**src/rtl/tx_frame_seq_pkg.sv**
```systemverilog
// Shared definitions for the TX frame sequencer: XGMII control codes, FSM
// encoding, timestamp layout and the lane-4 timestamp adder/normaliser.
package tx_frame_seq_pkg;

    localparam logic [7:0]  XGMII_START = 8'hFB;
    localparam logic [7:0]  XGMII_TERM  = 8'hFD;
    localparam logic [7:0]  XGMII_ERR   = 8'hFE;
    localparam logic [7:0]  XGMII_IDLE  = 8'h07;
    localparam logic [31:0] SC2NS       = 32'd1_000_000_000;
    localparam logic [10:0] BASE_SOF4   = 11'h7FC;
    localparam int          TS_ENTRY_W  = 116;

    typedef enum logic [1:0] {
        ST_IDLE  = 2'd0,
        ST_SOF4  = 2'd1,
        ST_FRAME = 2'd2,
        ST_ABORT = 2'd3
    } seq_state_e;

    typedef struct packed {
        logic [47:0] s;
        logic [31:0] ns;
        logic [15:0] frac;
    } ts_t;

    // Adds adj (ns * 2^16) to {ns, frac} and carries into seconds past 10^9 ns.
    function automatic ts_t ts_add_norm(input ts_t t, input logic [47:0] adj);
        logic [47:0] fns;
        ts_t         r;
        fns    = {t.ns, t.frac} + adj;
        r.frac = fns[15:0];
        if (fns[47:16] >= SC2NS) begin
            r.ns = fns[47:16] - SC2NS;
            r.s  = t.s + 48'd1;
        end else begin
            r.ns = fns[47:16];
            r.s  = t.s;
        end
        return r;
    endfunction

endpackage

```
**src/rtl/tx_frame_seq_if.sv**
```systemverilog
// XGMII TX stream plus the two-step timestamp readout port of the sequencer.
interface tx_frame_seq_if;

    logic [63:0]  txd_i;
    logic [7:0]   txc_i;
    // Readout handshake: the head entry is popped on an enabled tx_clk edge
    // where ts_valid_o and ts_rd_i are both high; ts_rd_i while empty is ignored.
    logic         ts_valid_o;
    logic [115:0] ts_data_o;
    logic         ts_rd_i;
    logic [4:0]   ts_count_o;
    logic         ts_ovf_o;
    logic         ts_ovf_clr_i;

    modport master (
        output txd_i, txc_i, ts_rd_i, ts_ovf_clr_i,
        input  ts_valid_o, ts_data_o, ts_count_o, ts_ovf_o
    );

    modport slave (
        input  txd_i, txc_i, ts_rd_i, ts_ovf_clr_i,
        output ts_valid_o, ts_data_o, ts_count_o, ts_ovf_o
    );

endinterface

```
**src/rtl/tx_frame_seq_ts_sync_fifo.sv**
```systemverilog
// Synchronous shift-style timestamp FIFO: entry 0 is always the head, so the
// head output comes straight from a register. Sticky overflow on dropped push.
module ts_sync_fifo #(
    parameter int DEPTH = 4,
    parameter int WIDTH = 116
) (
    input  logic             clk,
    input  logic             rst_n,
    input  logic             en,
    input  logic             push,
    input  logic [WIDTH-1:0] push_data,
    input  logic             pop,
    input  logic             ovf_clr,
    output logic             valid,
    output logic [WIDTH-1:0] head,
    output logic [4:0]       count,
    output logic             ovf
);

    localparam logic [4:0] DEPTH_C = 5'(DEPTH);

    logic [WIDTH-1:0] mem_q [DEPTH];
    logic [WIDTH-1:0] mem_d [DEPTH];
    logic [4:0]       count_q, count_d;
    logic             ovf_q, ovf_d;
    logic             full, do_pop, do_push;
    logic [4:0]       wr_idx;

    always_comb begin
        full    = (count_q == DEPTH_C);
        do_pop  = en & pop & (count_q != 5'd0);
        // A pop in the same cycle frees the slot, so a push into a full FIFO still lands.
        do_push = en & push & (~full | do_pop);
        wr_idx  = count_q - 5'(do_pop);
        mem_d   = mem_q;
        if (do_pop) begin
            for (int i = 0; i < DEPTH - 1; i++) mem_d[i] = mem_q[i+1];
            mem_d[DEPTH-1] = '0;
        end
        if (do_push) begin
            for (int i = 0; i < DEPTH; i++) begin
                if (wr_idx == 5'(i)) mem_d[i] = push_data;
            end
        end
        count_d = count_q + 5'(do_push) - 5'(do_pop);
        ovf_d   = ovf_q;
        if (en & ovf_clr) ovf_d = 1'b0;
        if (en & push & full & ~do_pop) ovf_d = 1'b1;
    end

    always_ff @(posedge clk or negedge rst_n) begin
        if (!rst_n) begin
            for (int i = 0; i < DEPTH; i++) mem_q[i] <= '0;
            count_q <= 5'd0;
            ovf_q   <= 1'b0;
        end else begin
            for (int i = 0; i < DEPTH; i++) mem_q[i] <= mem_d[i];
            count_q <= count_d;
            ovf_q   <= ovf_d;
        end
    end

    assign valid = (count_q != 5'd0);
    assign head  = mem_q[0];
    assign count = count_q;
    assign ovf   = ovf_q;

endmodule

```
**src/rtl/tx_frame_seq.sv**
```systemverilog
// Per-frame PTP TX sequencer: tracks start/SFD/terminate on 64-bit XGMII, drives
// the byte base and SFD pulse, latches the SFD timestamp and queues two-step stamps.
module tx_frame_seq
    import tx_frame_seq_pkg::*;
#(
    parameter int          TS_FIFO_DEPTH = 4,
    parameter int unsigned LANE4_ADJ_FNS = 209715,
    parameter logic [10:0] MAX_BASE      = 11'h7F8
) (
    input  logic         tx_clk,
    input  logic         tx_rst_n,
    input  logic         tx_clk_en_i,
    tx_frame_seq_if.slave bus,
    input  logic [79:0]  rtc_time_i,
    input  logic [15:0]  rtc_frac_ns_i,
    input  logic [31:0]  tsu_cfg_i,
    input  logic         is_ptp_message_i,
    input  logic [3:0]   ptp_messageType_i,
    input  logic [15:0]  ptp_flagField_i,
    input  logic [15:0]  ptp_sequenceId_i,
    output logic [10:0]  eth_count_base_o,
    output logic         get_sfd_done_o,
    output logic         frame_active_o,
    output logic [79:0]  sfd_timestamp_o,
    output logic [15:0]  sfd_timestamp_frac_ns_o,
    output logic         frame_err_o,
    output seq_state_e   dbg_state_o
);

    seq_state_e  state_q, state_d;
    logic [10:0] base_q, base_d;
    logic        sat_q, sat_d;
    logic        sfd_q, sfd_d;
    logic        err_q, err_d;
    logic        active_q, active_d;
    ts_t         ts_q, ts_d;

    logic        start0, start4, any_term, any_err, all_idle;
    logic        one_step, push;
    logic [11:0] base_sum;
    ts_t         rtc_now, rtc_adj;

    logic                  fifo_valid, fifo_ovf;
    logic [TS_ENTRY_W-1:0] fifo_head;
    logic [4:0]            fifo_count;

    assign rtc_now = {rtc_time_i, rtc_frac_ns_i};
    assign rtc_adj = ts_add_norm(rtc_now, 48'(LANE4_ADJ_FNS));

    always_comb begin
        start0   = bus.txc_i[0] && (bus.txd_i[7:0]   == XGMII_START);
        start4   = bus.txc_i[4] && (bus.txd_i[39:32] == XGMII_START);
        any_term = 1'b0;
        any_err  = 1'b0;
        all_idle = (bus.txc_i == 8'hFF);
        for (int i = 0; i < 8; i++) begin
            if (bus.txc_i[i] && bus.txd_i[8*i +: 8] == XGMII_TERM) any_term = 1'b1;
            if (bus.txc_i[i] && bus.txd_i[8*i +: 8] == XGMII_ERR)  any_err  = 1'b1;
            if (bus.txd_i[8*i +: 8] != XGMII_IDLE) all_idle = 1'b0;
        end
    end

    always_comb begin
        one_step = tsu_cfg_i[0] |
                   (tsu_cfg_i[24] & ~ptp_flagField_i[9] &
                    (ptp_messageType_i == 4'd0 || ptp_messageType_i == 4'd3));
        base_sum = {1'b0, base_q} + 12'd8;
        state_d  = state_q;
        base_d   = base_q;
        sat_d    = sat_q;
        ts_d     = ts_q;
        sfd_d    = 1'b0;
        err_d    = 1'b0;
        push     = 1'b0;
        if (tx_clk_en_i) begin
            case (state_q)
                ST_IDLE: begin
                    if (start0) begin
                        state_d = ST_FRAME;
                        base_d  = 11'd0;
                        sat_d   = 1'b0;
                        sfd_d   = 1'b1;
                        ts_d    = rtc_now;
                    end else if (start4) begin
                        state_d = ST_SOF4;
                        ts_d    = rtc_adj;
                    end
                end
                ST_SOF4: begin
                    state_d = ST_FRAME;
                    base_d  = BASE_SOF4;
                    sat_d   = 1'b0;
                    sfd_d   = 1'b1;
                end
                ST_FRAME: begin
                    if (any_err) begin
                        state_d = ST_ABORT;
                        err_d   = 1'b1;
                    end else if (any_term) begin
                        state_d = ST_IDLE;
                        push    = is_ptp_message_i & (ptp_messageType_i <= 4'd3) & ~one_step;
                    end else if (start0) begin
                        err_d   = 1'b1;
                        base_d  = 11'd0;
                        sat_d   = 1'b0;
                        sfd_d   = 1'b1;
                        ts_d    = rtc_now;
                    end else if (start4) begin
                        err_d   = 1'b1;
                        state_d = ST_SOF4;
                        ts_d    = rtc_adj;
                    end else if (!sat_q) begin
                        // Bases above MAX_BASE only occur as the -4 lane-4 start, which must wrap.
                        if (base_q <= MAX_BASE && base_sum > {1'b0, MAX_BASE}) begin
                            base_d = MAX_BASE;
                            sat_d  = 1'b1;
                            err_d  = 1'b1;
                        end else begin
                            base_d = base_sum[10:0];
                        end
                    end
                end
                ST_ABORT: begin
                    if (any_term || all_idle) state_d = ST_IDLE;
                end
                default: state_d = ST_IDLE;
            endcase
        end
        active_d = (state_d == ST_FRAME);
    end

    // Pulse flops are not held by the enable, so each pulse lasts one tx_clk.
    always_ff @(posedge tx_clk or negedge tx_rst_n) begin
        if (!tx_rst_n) begin
            state_q  <= ST_IDLE;
            base_q   <= 11'd0;
            sat_q    <= 1'b0;
            sfd_q    <= 1'b0;
            err_q    <= 1'b0;
            active_q <= 1'b0;
            ts_q     <= '0;
        end else begin
            state_q  <= state_d;
            base_q   <= base_d;
            sat_q    <= sat_d;
            sfd_q    <= sfd_d;
            err_q    <= err_d;
            active_q <= active_d;
            ts_q     <= ts_d;
        end
    end

    ts_sync_fifo #(
        .DEPTH (TS_FIFO_DEPTH),
        .WIDTH (TS_ENTRY_W)
    ) u_ts_fifo (
        .clk       (tx_clk),
        .rst_n     (tx_rst_n),
        .en        (tx_clk_en_i),
        .push      (push),
        .push_data ({ptp_sequenceId_i, ptp_messageType_i, ts_q}),
        .pop       (bus.ts_rd_i),
        .ovf_clr   (bus.ts_ovf_clr_i),
        .valid     (fifo_valid),
        .head      (fifo_head),
        .count     (fifo_count),
        .ovf       (fifo_ovf)
    );

    assign bus.ts_valid_o          = fifo_valid;
    assign bus.ts_data_o           = fifo_head;
    assign bus.ts_count_o          = fifo_count;
    assign bus.ts_ovf_o            = fifo_ovf;
    assign eth_count_base_o        = base_q;
    assign get_sfd_done_o          = sfd_q;
    assign frame_active_o          = active_q;
    assign frame_err_o             = err_q;
    assign sfd_timestamp_o         = {ts_q.s, ts_q.ns};
    assign sfd_timestamp_frac_ns_o = ts_q.frac;
    assign dbg_state_o             = state_q;

endmodule

```
**src/flat_wrapper.sv**
```systemverilog
// flat-port wrapper written by rule: the top's interface ports become plain ports
module tx_frame_seq_flat import tx_frame_seq_pkg::*;
#(
    parameter int          TS_FIFO_DEPTH = 4,
    parameter int unsigned LANE4_ADJ_FNS = 209715,
    parameter logic [10:0] MAX_BASE      = 11'h7F8
)
  (tx_clk, tx_rst_n, tx_clk_en_i, rtc_time_i, rtc_frac_ns_i, tsu_cfg_i, is_ptp_message_i, ptp_messageType_i, ptp_flagField_i, ptp_sequenceId_i, eth_count_base_o, get_sfd_done_o, frame_active_o, sfd_timestamp_o, sfd_timestamp_frac_ns_o, frame_err_o, dbg_state_o, bus_txd_i, bus_txc_i, bus_ts_rd_i, bus_ts_ovf_clr_i, bus_ts_valid_o, bus_ts_data_o, bus_ts_count_o, bus_ts_ovf_o);
  tx_frame_seq_if bus_i ();
  input  logic tx_clk;
  input  logic tx_rst_n;
  input  logic tx_clk_en_i;
  input  logic [79:0] rtc_time_i;
  input  logic [15:0] rtc_frac_ns_i;
  input  logic [31:0] tsu_cfg_i;
  input  logic is_ptp_message_i;
  input  logic [3:0] ptp_messageType_i;
  input  logic [15:0] ptp_flagField_i;
  input  logic [15:0] ptp_sequenceId_i;
  output logic [10:0] eth_count_base_o;
  output logic get_sfd_done_o;
  output logic frame_active_o;
  output logic [79:0] sfd_timestamp_o;
  output logic [15:0] sfd_timestamp_frac_ns_o;
  output logic frame_err_o;
  output seq_state_e dbg_state_o;
  input wire logic [$bits(bus_i.txd_i)-1:0] bus_txd_i;
  input wire logic [$bits(bus_i.txc_i)-1:0] bus_txc_i;
  input wire logic [$bits(bus_i.ts_rd_i)-1:0] bus_ts_rd_i;
  input wire logic [$bits(bus_i.ts_ovf_clr_i)-1:0] bus_ts_ovf_clr_i;
  output wire logic [$bits(bus_i.ts_valid_o)-1:0] bus_ts_valid_o;
  output wire logic [$bits(bus_i.ts_data_o)-1:0] bus_ts_data_o;
  output wire logic [$bits(bus_i.ts_count_o)-1:0] bus_ts_count_o;
  output wire logic [$bits(bus_i.ts_ovf_o)-1:0] bus_ts_ovf_o;
  assign bus_i.txd_i = bus_txd_i;
  assign bus_i.txc_i = bus_txc_i;
  assign bus_i.ts_rd_i = bus_ts_rd_i;
  assign bus_i.ts_ovf_clr_i = bus_ts_ovf_clr_i;
  assign bus_ts_valid_o = bus_i.ts_valid_o;
  assign bus_ts_data_o = bus_i.ts_data_o;
  assign bus_ts_count_o = bus_i.ts_count_o;
  assign bus_ts_ovf_o = bus_i.ts_ovf_o;
  tx_frame_seq #(.TS_FIFO_DEPTH(TS_FIFO_DEPTH), .LANE4_ADJ_FNS(LANE4_ADJ_FNS), .MAX_BASE(MAX_BASE)) u_core (.tx_clk(tx_clk), .tx_rst_n(tx_rst_n), .tx_clk_en_i(tx_clk_en_i), .bus(bus_i), .rtc_time_i(rtc_time_i), .rtc_frac_ns_i(rtc_frac_ns_i), .tsu_cfg_i(tsu_cfg_i), .is_ptp_message_i(is_ptp_message_i), .ptp_messageType_i(ptp_messageType_i), .ptp_flagField_i(ptp_flagField_i), .ptp_sequenceId_i(ptp_sequenceId_i), .eth_count_base_o(eth_count_base_o), .get_sfd_done_o(get_sfd_done_o), .frame_active_o(frame_active_o), .sfd_timestamp_o(sfd_timestamp_o), .sfd_timestamp_frac_ns_o(sfd_timestamp_frac_ns_o), .frame_err_o(frame_err_o), .dbg_state_o(dbg_state_o));
endmodule
```
**config.mk**
```make
export PLATFORM = asap7
export DESIGN_NAME = tx_frame_seq_flat
export DESIGN_NICKNAME = d
export VERILOG_FILES = /design/src/rtl/tx_frame_seq_pkg.sv /design/src/rtl/tx_frame_seq_if.sv /design/src/rtl/tx_frame_seq_ts_sync_fifo.sv /design/src/rtl/tx_frame_seq.sv /design/src/flat_wrapper.sv
export SDC_FILE = /design/constraint.sdc
export NUM_CORES = 1
export LEC_CHECK = 0
export ABC_CLOCK_PERIOD_IN_PS = 540
export BUFFER_PORTS_ARGS = -buffer_cell BUFx4_ASAP7_75t_R
export CAP_MARGIN = 10
export CORE_MARGIN = 1
export CORE_UTILIZATION = 53
export CORNER = TC
export DETAILED_ROUTE_END_ITERATION = 8
export GPL_ROUTABILITY_DRIVEN = 0
export PLACE_DENSITY = 0.78
export SYNTH_ARGS = -nofsm -noshare
export SYNTH_HDL_FRONTEND = slang
export SYNTH_SLANG_ARGS = --single-unit
```
**constraint.sdc**
```tcl
# times in ps, capacitances in fF
create_clock -name tx_clk -period 540 [get_ports tx_clk]
set_input_delay 108 -clock tx_clk [delete_from_list [all_inputs] [get_ports tx_clk]]
set_output_delay 108 -clock tx_clk [all_outputs]
set_load 1 [all_outputs]
```
# ---- Word level (Yosys, flattened, before mapping)
# Index checks and enable logic that the tools add are counted.
dict set report classes {
  add_sub_neg 7
  n_lt_le_gt_ge 4
  n_eq_ne 41
  muxes 78
  n_bitwise 17
  n_reduce_logical 31
}
# operator count
set op_table {}
lappend op_table {{$mux W464} 2}
lappend op_table {{$mux W116} 4}
lappend op_table {{$mux W96} 4}
lappend op_table {{$pmux W96 S2} 1}
lappend op_table {{$eq A8 B8 Y1 const B} 19}
lappend op_table {{$mux W80} 1}
lappend op_table {{$mux W11} 7}
lappend op_table {{$ne A8 B3 Y1 const B} 8}
lappend op_table {{$add A48 B1 Y48 const B} 1}
lappend op_table {{$add A48 B18 Y48 const B} 1}
lappend op_table {{$mux W1} 48}
lappend op_table {{$pmux W11 S3} 1}
lappend op_table {{$ge A32 B30 Y1 const B} 1}
lappend op_table {{$sub A32 B30 Y32 const B} 1}
lappend op_table {{$logic_and A1 B1 Y1} 19}
lappend op_table {{$mux W2} 7}
lappend op_table {{$add A11 B4 Y12 const B} 1}
lappend op_table {{$gt A12 B11 Y1 const B} 1}
lappend op_table {{$and A1 B1 Y1} 11}
lappend op_table {{$le A11 B11 Y1 const B} 1}
lappend op_table {{$eq A5 B2 Y1 const B} 2}
lappend op_table {{$sub A5 B1 Y5} 2}
lappend op_table {{$pmux W2 S4} 1}
lappend op_table {{$reduce_and A7 Y1} 1}
lappend op_table {{23 further kinds} 33}
dict set report word_totals {
  ff_bits 583
  input_bits 242
  wordCells 193
}

# ---- Depth between registers and ports, before layout
# Gate-level depths: netlist of the first run.
dict set report depth {
  word_depth 18
  ltp_mapped 17
  depth_no_buf 14
}

# ---- Modules after synthesis
# Synthesis of the first run repeated with hierarchy kept, for this count alone.
dict set report hier_totals {
  hier_cells 3727
  hier_area_um2 512.502
}
# module instances cells_each area_each_um2
set by_module_without_submodules {}
lappend by_module_without_submodules {ts_sync_fifo 1 2646 376.616}
lappend by_module_without_submodules {tx_frame_seq 1 1081 135.886}

# ---- Worst setup path before layout of the first run
# OpenSTA, ideal clock, no wires.
dict set report synth_path {
  kind {in2reg}
  start {in rtc_frac_ns_i[3]}
  end {reg u_core.ts_q, in the netlist u_core.sfd_timestamp_o[74]}
  setup_time_ps 18.9
  arrival_time_ps 566.7
  required_time_ps 521.1
  setup_slack_ps -45.6
  stages 17
  n_path_buf 5
  cell_sequence {OA211x2 -> BUFx6f -> OR3x1 -> AO21x1 -> BUFx6f -> AND3x2 -> BUFx6f -> AO21x2 -> AOI221x1 -> AND5x1 -> OA21x2 -> BUFx6f -> OA21x2 -> BUFx6f -> AND5x1 -> XOR2x1 -> OA21x2}
}
dict set report synth_via {
  elab_chain_len 8
}
# element line
set synth_rtl {}
lappend synth_rtl {{from (decl)} flat_wrapper.sv:14} ;# input logic [15:0] rtc_frac_ns_i;
lappend synth_rtl {{$add A48 B18 Y48 (*)} tx_frame_seq_pkg.sv:30} ;# fns = {t.ns, t.frac} + adj;
lappend synth_rtl {{$ge A32 B30 Y1 (*)} tx_frame_seq_pkg.sv:32} ;# if (fns[47:16] >= SC2NS) begin
lappend synth_rtl {{$mux W80 (*)} tx_frame_seq_pkg.sv:32}
lappend synth_rtl {{$mux W96 (*)} {tx_frame_seq.sv:84, tx_frame_seq.sv:108}}
lappend synth_rtl {{$mux W96 (*)} tx_frame_seq.sv:102} ;# end else if (start0) begin
lappend synth_rtl {{$mux W96} tx_frame_seq.sv:99} ;# end else if (any_term) begin
lappend synth_rtl {{$mux W96} tx_frame_seq.sv:96} ;# if (any_err) begin
lappend synth_rtl {{$pmux W96 S2 (*)} tx_frame_seq.sv:76} ;# case (state_q)
lappend synth_rtl {{to (signal assigned)} tx_frame_seq.sv:149} ;# ts_q <= ts_d;
lappend synth_rtl {{to (decl)} tx_frame_seq.sv:36} ;# ts_t ts_q, ts_d;
# Every way passes the cells marked *; elsewhere a longest branch is shown, timed or not. The select of a mux whose other input is x is not followed.
# A chain may end at the register's enable or synchronous reset.

# ---- Final worst setup path of the first run
dict set report layout_path {
  start {in rtc_frac_ns_i[3]}
  end {reg u_core.ts_q, in the netlist u_core.sfd_timestamp_o[35]}
}
# The elaborated chain is that of the path after synthesis.

==> results of run 1 <==
## power by group through the flow
stage / combinational [mW] / sequential [mW] / clock [mW]
floorplan: 1.18 / 1.61 / 0
global placement: 1.48 / 1.62 / 0
detailed placement: 1.50 / 1.63 / 0
CTS: 1.50 / 1.60 / 0.995
global route: 1.58 / 1.62 / 1.03
finish: 1.51 / 1.60 / 0.991
## flip-flops by register name, indices dropped and copies added (netlist names)
signal / flops
u_core.u_ts_fifo.mem_q: 348
u_core.u_ts_fifo.head: 116
u_core.sfd_timestamp_o: 80
u_core.sfd_timestamp_frac_ns_o: 16
u_core.eth_count_base_o: 9
u_core.u_ts_fifo.count: 5
u_core.dbg_state_o: 2
u_core.frame_active_o: 1
u_core.frame_err_o: 1
u_core.get_sfd_done_o: 1
u_core.sat_q: 1
u_core.u_ts_fifo.ovf: 1
## how the worst max path moves through the flow
stage	end	cells past startpoint	startpoint
6_report	u_core.sfd_timestamp_o[35]	15	rtc_frac_ns_i[3]
5_1_grt	u_core.sfd_timestamp_o[41]	15	rtc_frac_ns_i[3]
3_3_place_gp	u_core.sfd_timestamp_o[41]	15	rtc_frac_ns_i[3]
4_1_cts	u_core.sfd_timestamp_o[35]	15	rtc_frac_ns_i[3]
2_1_floorplan	u_core.sfd_timestamp_o[43]	17	rtc_frac_ns_i[3]
3_5_place_dp	u_core.sfd_timestamp_o[35]	15	rtc_frac_ns_i[3]
## stage by stage
stage	setup WS, ps	total power, mW	cells
after floorplan	-36.12	2.792	4113
after global placement	-60.14	3.103	4666
after detailed placement	-61.79	3.124	4666
after CTS	33.06	4.103	4726
after global routing	18.05	4.224	4728
final	21.44	4.102	4728
## cell type report
cell class                 count  area [um2]
fill                        4583       333.1
sequential                   581       220.2
multi-input combinational   2056       208.8
timing repair buffer         632       66.11
tie                          583       25.50
inverter                     538       23.53
clock buffer                  54       13.75
tap                          278       8.106
clock inverter                 6      0.6269
## cell families after synthesis
group	Yosys count
buf+inv	893
simple gates	893
xor+xnor	100
flops	581
other cells	2
compound gates	1062
fa+ha+maj	1
## placed cells by master (no fill, tap or decap), types with 5 or more instances in the layout
cell type / instances
AND5x1: 30
OR2x2: 263
NAND2x1: 205
TIEHIx1: 581
BUFx3: 155
NOR2x1: 23
BUFx6f: 40
OA21x2: 127
DFFASRHQNx1: 581
BUFx24: 5
OR4x1: 25
AND3x1: 94
BUFx10: 11
BUFx16f: 30
AOI21x1: 20
OA211x2: 364
OR5x1: 7
AO21x1: 407
BUFx4: 428
BUFx8: 13
XOR2x1: 16
OR3x1: 123
XOR2x2: 41
OAI21x1: 119
AND2x2: 46
XNOR2x2: 43
INVx1: 538
AND4x1: 66
AO32x1: 8
## per-layer routing
layer	routed length (um)	part of all wire	vias up	track usage
M2	3799	0.33	20100	0.3065
M5	339	0.030	8	0.02452
M4	1801	0.16	295	0.05174
M3	5520	0.48	2820	0.2594
M7	0	0	-	0
M1	-	-	12890	-
M6	2	0.00017	0	0
==> metrics.yaml, run 1 <==
cp-start-kind: "primary input"
crit_family: "simple AND/OR/NAND/NOR gates"
ys_types: 40
reg2reg_to: "u_core.u_ts_fifo.mem_q[205]"
p_int_mw: 2.905
power_switching_mw: 1.197
synth.area.top_cells: "DFFASRHQNx1 46%, OA211x2 8.9%, AO21x1 7.5%, BUFx2 5.3%, INVx1 4.9%"
synth-main-ff-cell: "DFFASRHQNx1"
synth.most_common_cell: "DFFASRHQNx1"
setup_violations: 0
avgSynthCellArea_um2: 0.1356
die_w_um: 32.06
final_area_um2: 566.7
grt_usage: 0.1302
tightest_slew_ps: 316.2
slowest_delay_ps: 48
num_vias: 36110
async_flop_share: 1.000
cts_tree: "done"
crit_buf_inv: 3
rows: 111
clockPowerShare: 0.241
clockBufferDepth: 3
cts_buffers: 34
final_hold_viol_count: 0
place_area_um2: 551.4
reg2reg_from: "u_core.dbg_state_o[0]"
synth_common_cells: "581 x DFFASRHQNx1, 538 x INVx1, 409 x AO21x1"
grt_max_degree: 157
crit_path_top_delay_cell: "OA211x2"
yosys.area_share.simple: 0.1695
rsz0062_at_grt: "no"
p_seq_frac: 0.391
wl_mm: 11.46
synth.cell_area_um2: 478.9
die_area_um2: 1028
hold_buffers: 0
ys_seq_area_frac: 0.4599
die_h_um: 32.06
synthXorXnorAreaFrac: 0.03398
avgRoutedWirePerCell_um: 2.424
clock_latency_ps: 95
dp_hpwl_mm: 8.211
grt_pass1_vias: 32330
clkSinkCount: 581
cts-root-buf: "BUFx8"
num-nets-final: 4669
ys_ff_latch: 581
synth_top_cell_area_share: 0.4599
powerDensity_nw_per_um2: 7239
path_cells: "BUFx4, OA211x2, OR3x1, AO21x1, BUFx6f, AND3x1, XNOR2x2, AND2x2, AND5x1, OA21x2, OA21x2, BUFx3, AND4x1, XOR2x1, OA21x2"
cp_max_fo: 14
antenna_cells: 0
start_util: 0.5322
ant_nets: 0
ios: 477
yosys.area.top_type: "DFFASRHQNx1"
grt_pass1_wl_mm: 17.54
setup_tns_ps: 0
whs_ps: 12.13
vdd_ir_drop_max_uv: 3093
rrSetupSlack_ps: 61
period_needed_ps: 518.6
crit_top_cell: "OA21x2"
core_um2: 899.8
grt_overflow_total: 0
min_period_over_period: 0.9603
detail_route.vias_per_cell: 7.637
max-slew-margin-rel: 0.01198
reg2reg_depth: 11
required_ps: 611
maxCapViolCount: 0
drv_slew: 0
crit_type: "primary input to flip-flop"
final_layout_size_suffix_gt1_frac: 0.3573
worst_setup_path_end_kind: "flip-flop"
drc_errors: 0
cts_resized: 0
post_cts.repair.setup_buffers: 0
yosys_warnings: 1
fin_skew_ps: 9.808
outcome: "finished clean"
synth_fa_ha_area_frac: 0.0004262
cts.clk_slew.worst_paths_ps: 20
synth_compound_area_frac: 0.2317
drtPass1Iterations: 4
hold_path.class: "primary input to asynchronous set/reset pin"
synth_comb_area_leader: "compound AO/OA/AOI/OAI gates"
syn_to_final_growth_pct: 18.33
critPathArrivalTime_ps: 589
combPwrFrac: 0.368
p_leak_nw: 452.2
io_buffers: 429
postSynthCellCount: 3532
utilization: 0.6298
switching_share: 0.2919
max_freq_mhz: 1928
htree_levels: 2
drt-initial-drc-count: 1317
(Power assumes the default switching activity.)
==> run 2: changes to the inputs <==
--- a/config.mk
+++ b/config.mk
@@ -8,12 +8,12 @@
 export ABC_CLOCK_PERIOD_IN_PS = 540
 export BUFFER_PORTS_ARGS = -buffer_cell BUFx4_ASAP7_75t_R
 export CAP_MARGIN = 10
+export CORE_ASPECT_RATIO = 1.25
 export CORE_MARGIN = 1
-export CORE_UTILIZATION = 53
+export CORE_UTILIZATION = 36
 export CORNER = TC
 export DETAILED_ROUTE_END_ITERATION = 8
 export GPL_ROUTABILITY_DRIVEN = 0
-export PLACE_DENSITY = 0.78
 export SYNTH_ARGS = -nofsm -noshare
 export SYNTH_HDL_FRONTEND = slang
 export SYNTH_SLANG_ARGS = --single-unit
==> run 2 against run 1 <==
Compared with the run above: the run now ends with slew limit unresolved; via count decreased by 1.4%; design area increased by 0.88%; combinational power about the same; register-to-register slack got worse by 16 ps; non-clock buffer count increased by 23; core utilization decreased by 20 points; clock skew increased by 0.33 ps; wire length increased by 6.6%; final cell count increased by 2.6%; maximum frequency increased by 2.3%; first-iteration DRC count decreased by 22%; critical endpoint is now u_core.sfd_timestamp_o[77]; highest routed layer unchanged.
==> metrics.yaml, run 2 (same netlist as run 1, synthesis figures left out) <==
crit_type: "primary input to flip-flop"  # unchanged
regArea_um2: 220.2  # unchanged
grt_max_degree: 198  # was 157
final_cell_mix: "581 x DFFASRHQNx1, 581 x TIEHIx1, 538 x INVx1, 428 x BUFx4, 407 x AO21x1"  # unchanged
crit_buf_inv: 2  # was 3
htree_levels: 2  # unchanged
m2_usage: 0.2283  # was 0.3065
critPathArrivalTime_ps: 579  # was 589 ps
path_cells: "BUFx4, OR4x1, OA21x2, AO32x1, AND2x2, AND5x1, XOR2x2, AND5x1, OA21x2, OA21x2, BUFx6f, AND5x1, XOR2x1, OA21x2"  # was BUFx4, OA211x2, OR3x1, AO21x1, BUFx6f, AND3x1, XNOR2x2, AND2x2, AND5x1, OA21x2, OA21x2, BUFx3, AND4x1, XOR2x1, OA21x2
use_m4: 0.04009  # was 0.05174
clockBufferDepth: 3  # unchanged
fillerInstances: 6712  # was 4583
hold_buffers: 0  # unchanged
avgRoutedWirePerCell_um: 2.519  # was 2.424 um
grt_usage: 0.09619  # was 0.1302
grt_use_m3: 0.1911  # was 0.2594
preCtsSetupSlack_ps: -53.96  # was -61.79 ps
reg2reg_from: "u_core.u_ts_fifo.count[1]"  # was u_core.dbg_state_o[0]
grt_pass1_wl_mm: 18.25  # was 17.54 mm
multi_input_area_um2: 208.8  # unchanged
crit_family: "simple AND/OR/NAND/NOR gates"  # unchanged
cts_tree: "done"  # unchanged
cts_resized: 0  # unchanged
cts.clk_slew.worst_paths_ps: 17  # was 20 ps
crit_top_cell: "OA21x2"  # unchanged
drc_errors: 0  # unchanged
rows: 150  # was 111
largest_register_ff_count: 348  # unchanged
grt_overflow_total: 0  # unchanged
detail_route.vias_per_cell: 7.345  # was 7.637
wl_mm: 12.22  # was 11.46 mm
core_um2: 1319  # was 899.8 um2
post_cts.repair.setup_buffers: 0  # unchanged
min_period_over_period: 0.9385  # was 0.9603
top_usage_layer: "M2"  # unchanged
max_freq_mhz: 1973  # was 1928 MHz
io_buffers: 429  # unchanged
rrSetupSlack_ps: 45  # was 61 ps
maxCapViolCount: 0  # unchanged
drtPass1Iterations: 6  # was 4
cp-start-kind: "primary input"  # unchanged
p_leak_nw: 456.0  # was 452.2 nW
ant_nets: 0  # unchanged
fin_total_pwr_mw: 4.080  # was 4.102 mW
slowest_delay_ps: 47  # was 48 ps
clkSinkCount: 581  # unchanged
required_ps: 613  # was 611 ps
drv_slew: 88  # was 0
m2Wirelength_mm: 4.681  # was 3.799 mm
die_area_um2: 1481  # was 1028 um2
violations: "slew limit"
clock_latency_ps: 98  # was 95 ps
outcome: "finished with violations"  # was finished clean
final_area_um2: 571.7  # was 566.7 um2
largest-register: "u_core.u_ts_fifo.mem_q"  # unchanged
dp_hpwl_mm: 8.889  # was 8.211 mm
cts_buffers: 34  # unchanged
final_layout_size_suffix_gt1_frac: 0.3606  # was 0.3573
place_area_um2: 556.8  # was 551.4 um2
cts-root-buf: "BUFx8"  # unchanged
crit_path_top_delay_cell: "AND5x1"  # was OA211x2
num_vias: 35620  # was 36110
drt-initial-drc-count: 1026  # was 1317
tightest_slew_ps: 405.8  # was 316.2 ps
final_hold_viol_count: 0  # unchanged
die_h_um: 42.78  # was 32.06 um
setup_violations: 0  # unchanged
m4_length_mm: 1.485  # was 1.801 mm
num-nets-final: 4692  # was 4669
period_needed_ps: 506.8  # was 518.6 ps
powerDensity_nw_per_um2: 7137  # was 7239 nW/um2
reg2reg_depth: 7  # was 11
reg2reg_to: "u_core.u_ts_fifo.mem_q[192]"  # was u_core.u_ts_fifo.mem_q[205]
rsz0062_at_grt: "no"  # unchanged
timing.final.ws_setup_ps: 33.19  # was 21.44 ps
die_w_um: 34.62  # was 32.06 um
vdd_ir_drop_max_uv: 4096  # was 3093 uV
cp_max_fo: 15  # was 14
max-slew-margin-rel: -0.2680  # was 0.01198
ios: 477  # unchanged
start_util: 0.3631  # was 0.5322
antenna_cells: 0  # unchanged
fin_skew_ps: 10.14  # was 9.808 ps
grt_pass1_vias: 31500  # was 32330
hold_path.class: "primary input to asynchronous set/reset pin"  # unchanged
worst_setup_path_end_kind: "flip-flop"  # unchanged
syn_to_final_growth_pct: 19.38  # was 18.33%
wl_m3_mm: 5.846  # was 5.520 mm
[run 2: how the worst max path moves through the flow]
stage	slack [ps]	to	cells past startpoint	start
CTS	46	u_core.sfd_timestamp_o[55]	13	rtc_frac_ns_i[8]
detailed placement	-54	u_core.sfd_timestamp_o[55]	13	rtc_frac_ns_i[8]
global route	32	u_core.sfd_timestamp_o[57]	13	rtc_frac_ns_i[8]
finish	33	u_core.sfd_timestamp_o[77]	14	rtc_frac_ns_i[8]
floorplan	-36	u_core.sfd_timestamp_o[43]	17	rtc_frac_ns_i[3]
global placement	-52	u_core.sfd_timestamp_o[57]	13	rtc_frac_ns_i[8]
[run 2: metrics by stage]
step | TNS, ps | hold slack [ps] | utilization | std cells
2_1_floorplan | -955.2 | 54.76 | - | 4113
3_3_place_gp | -4640 | 55.14 | 0.4222 | 4788
3_5_place_dp | -5476 | 55.72 | 0.4222 | 4788
4_1_cts | 0 | 13.60 | 0.4332 | 4848
5_1_grt | 0 | 16.09 | 0.4335 | 4849
6_report | 0 | 20.29 | 0.4335 | 4849
[run 2: final cells by class]
cell class | instances | area share
sequential | 581 | 0.3853
multi-input combinational | 2056 | 0.3653
timing repair buffer | 655 | 0.1193
tie | 583 | 0.04461
inverter | 538 | 0.04116
clock buffer | 53 | 0.02242
tap | 376 | 0.01918
clock inverter | 7 | 0.002856
[run 2: metal layers]
metal | vias up | share of wire
M1 | 12930 | -
M2 | 20430 | 0.38
M3 | 2028 | 0.48
M4 | 219 | 0.12
M5 | 6 | 0.017
M6 | 0 | 0.000082
M7 | - | 0
[run 2: worst reg2reg max path, stage by stage, from the launching register on]
cell,delay (ps)
DFFASRHQNx1,55
BUFx3,31
AND4x1,48
NAND2x1,16
AND2x2,42
BUFx6f,48
OA211x2,218
AO21x1,25
[run 2: power breakdown]
part	total, mW	leakage (nW)	internal, mW	switching (mW)
Combinational	1.51	333	0.875	0.636
Clock	0.969	20.7	0.500	0.469
Sequential	1.60	102	1.49	0.108
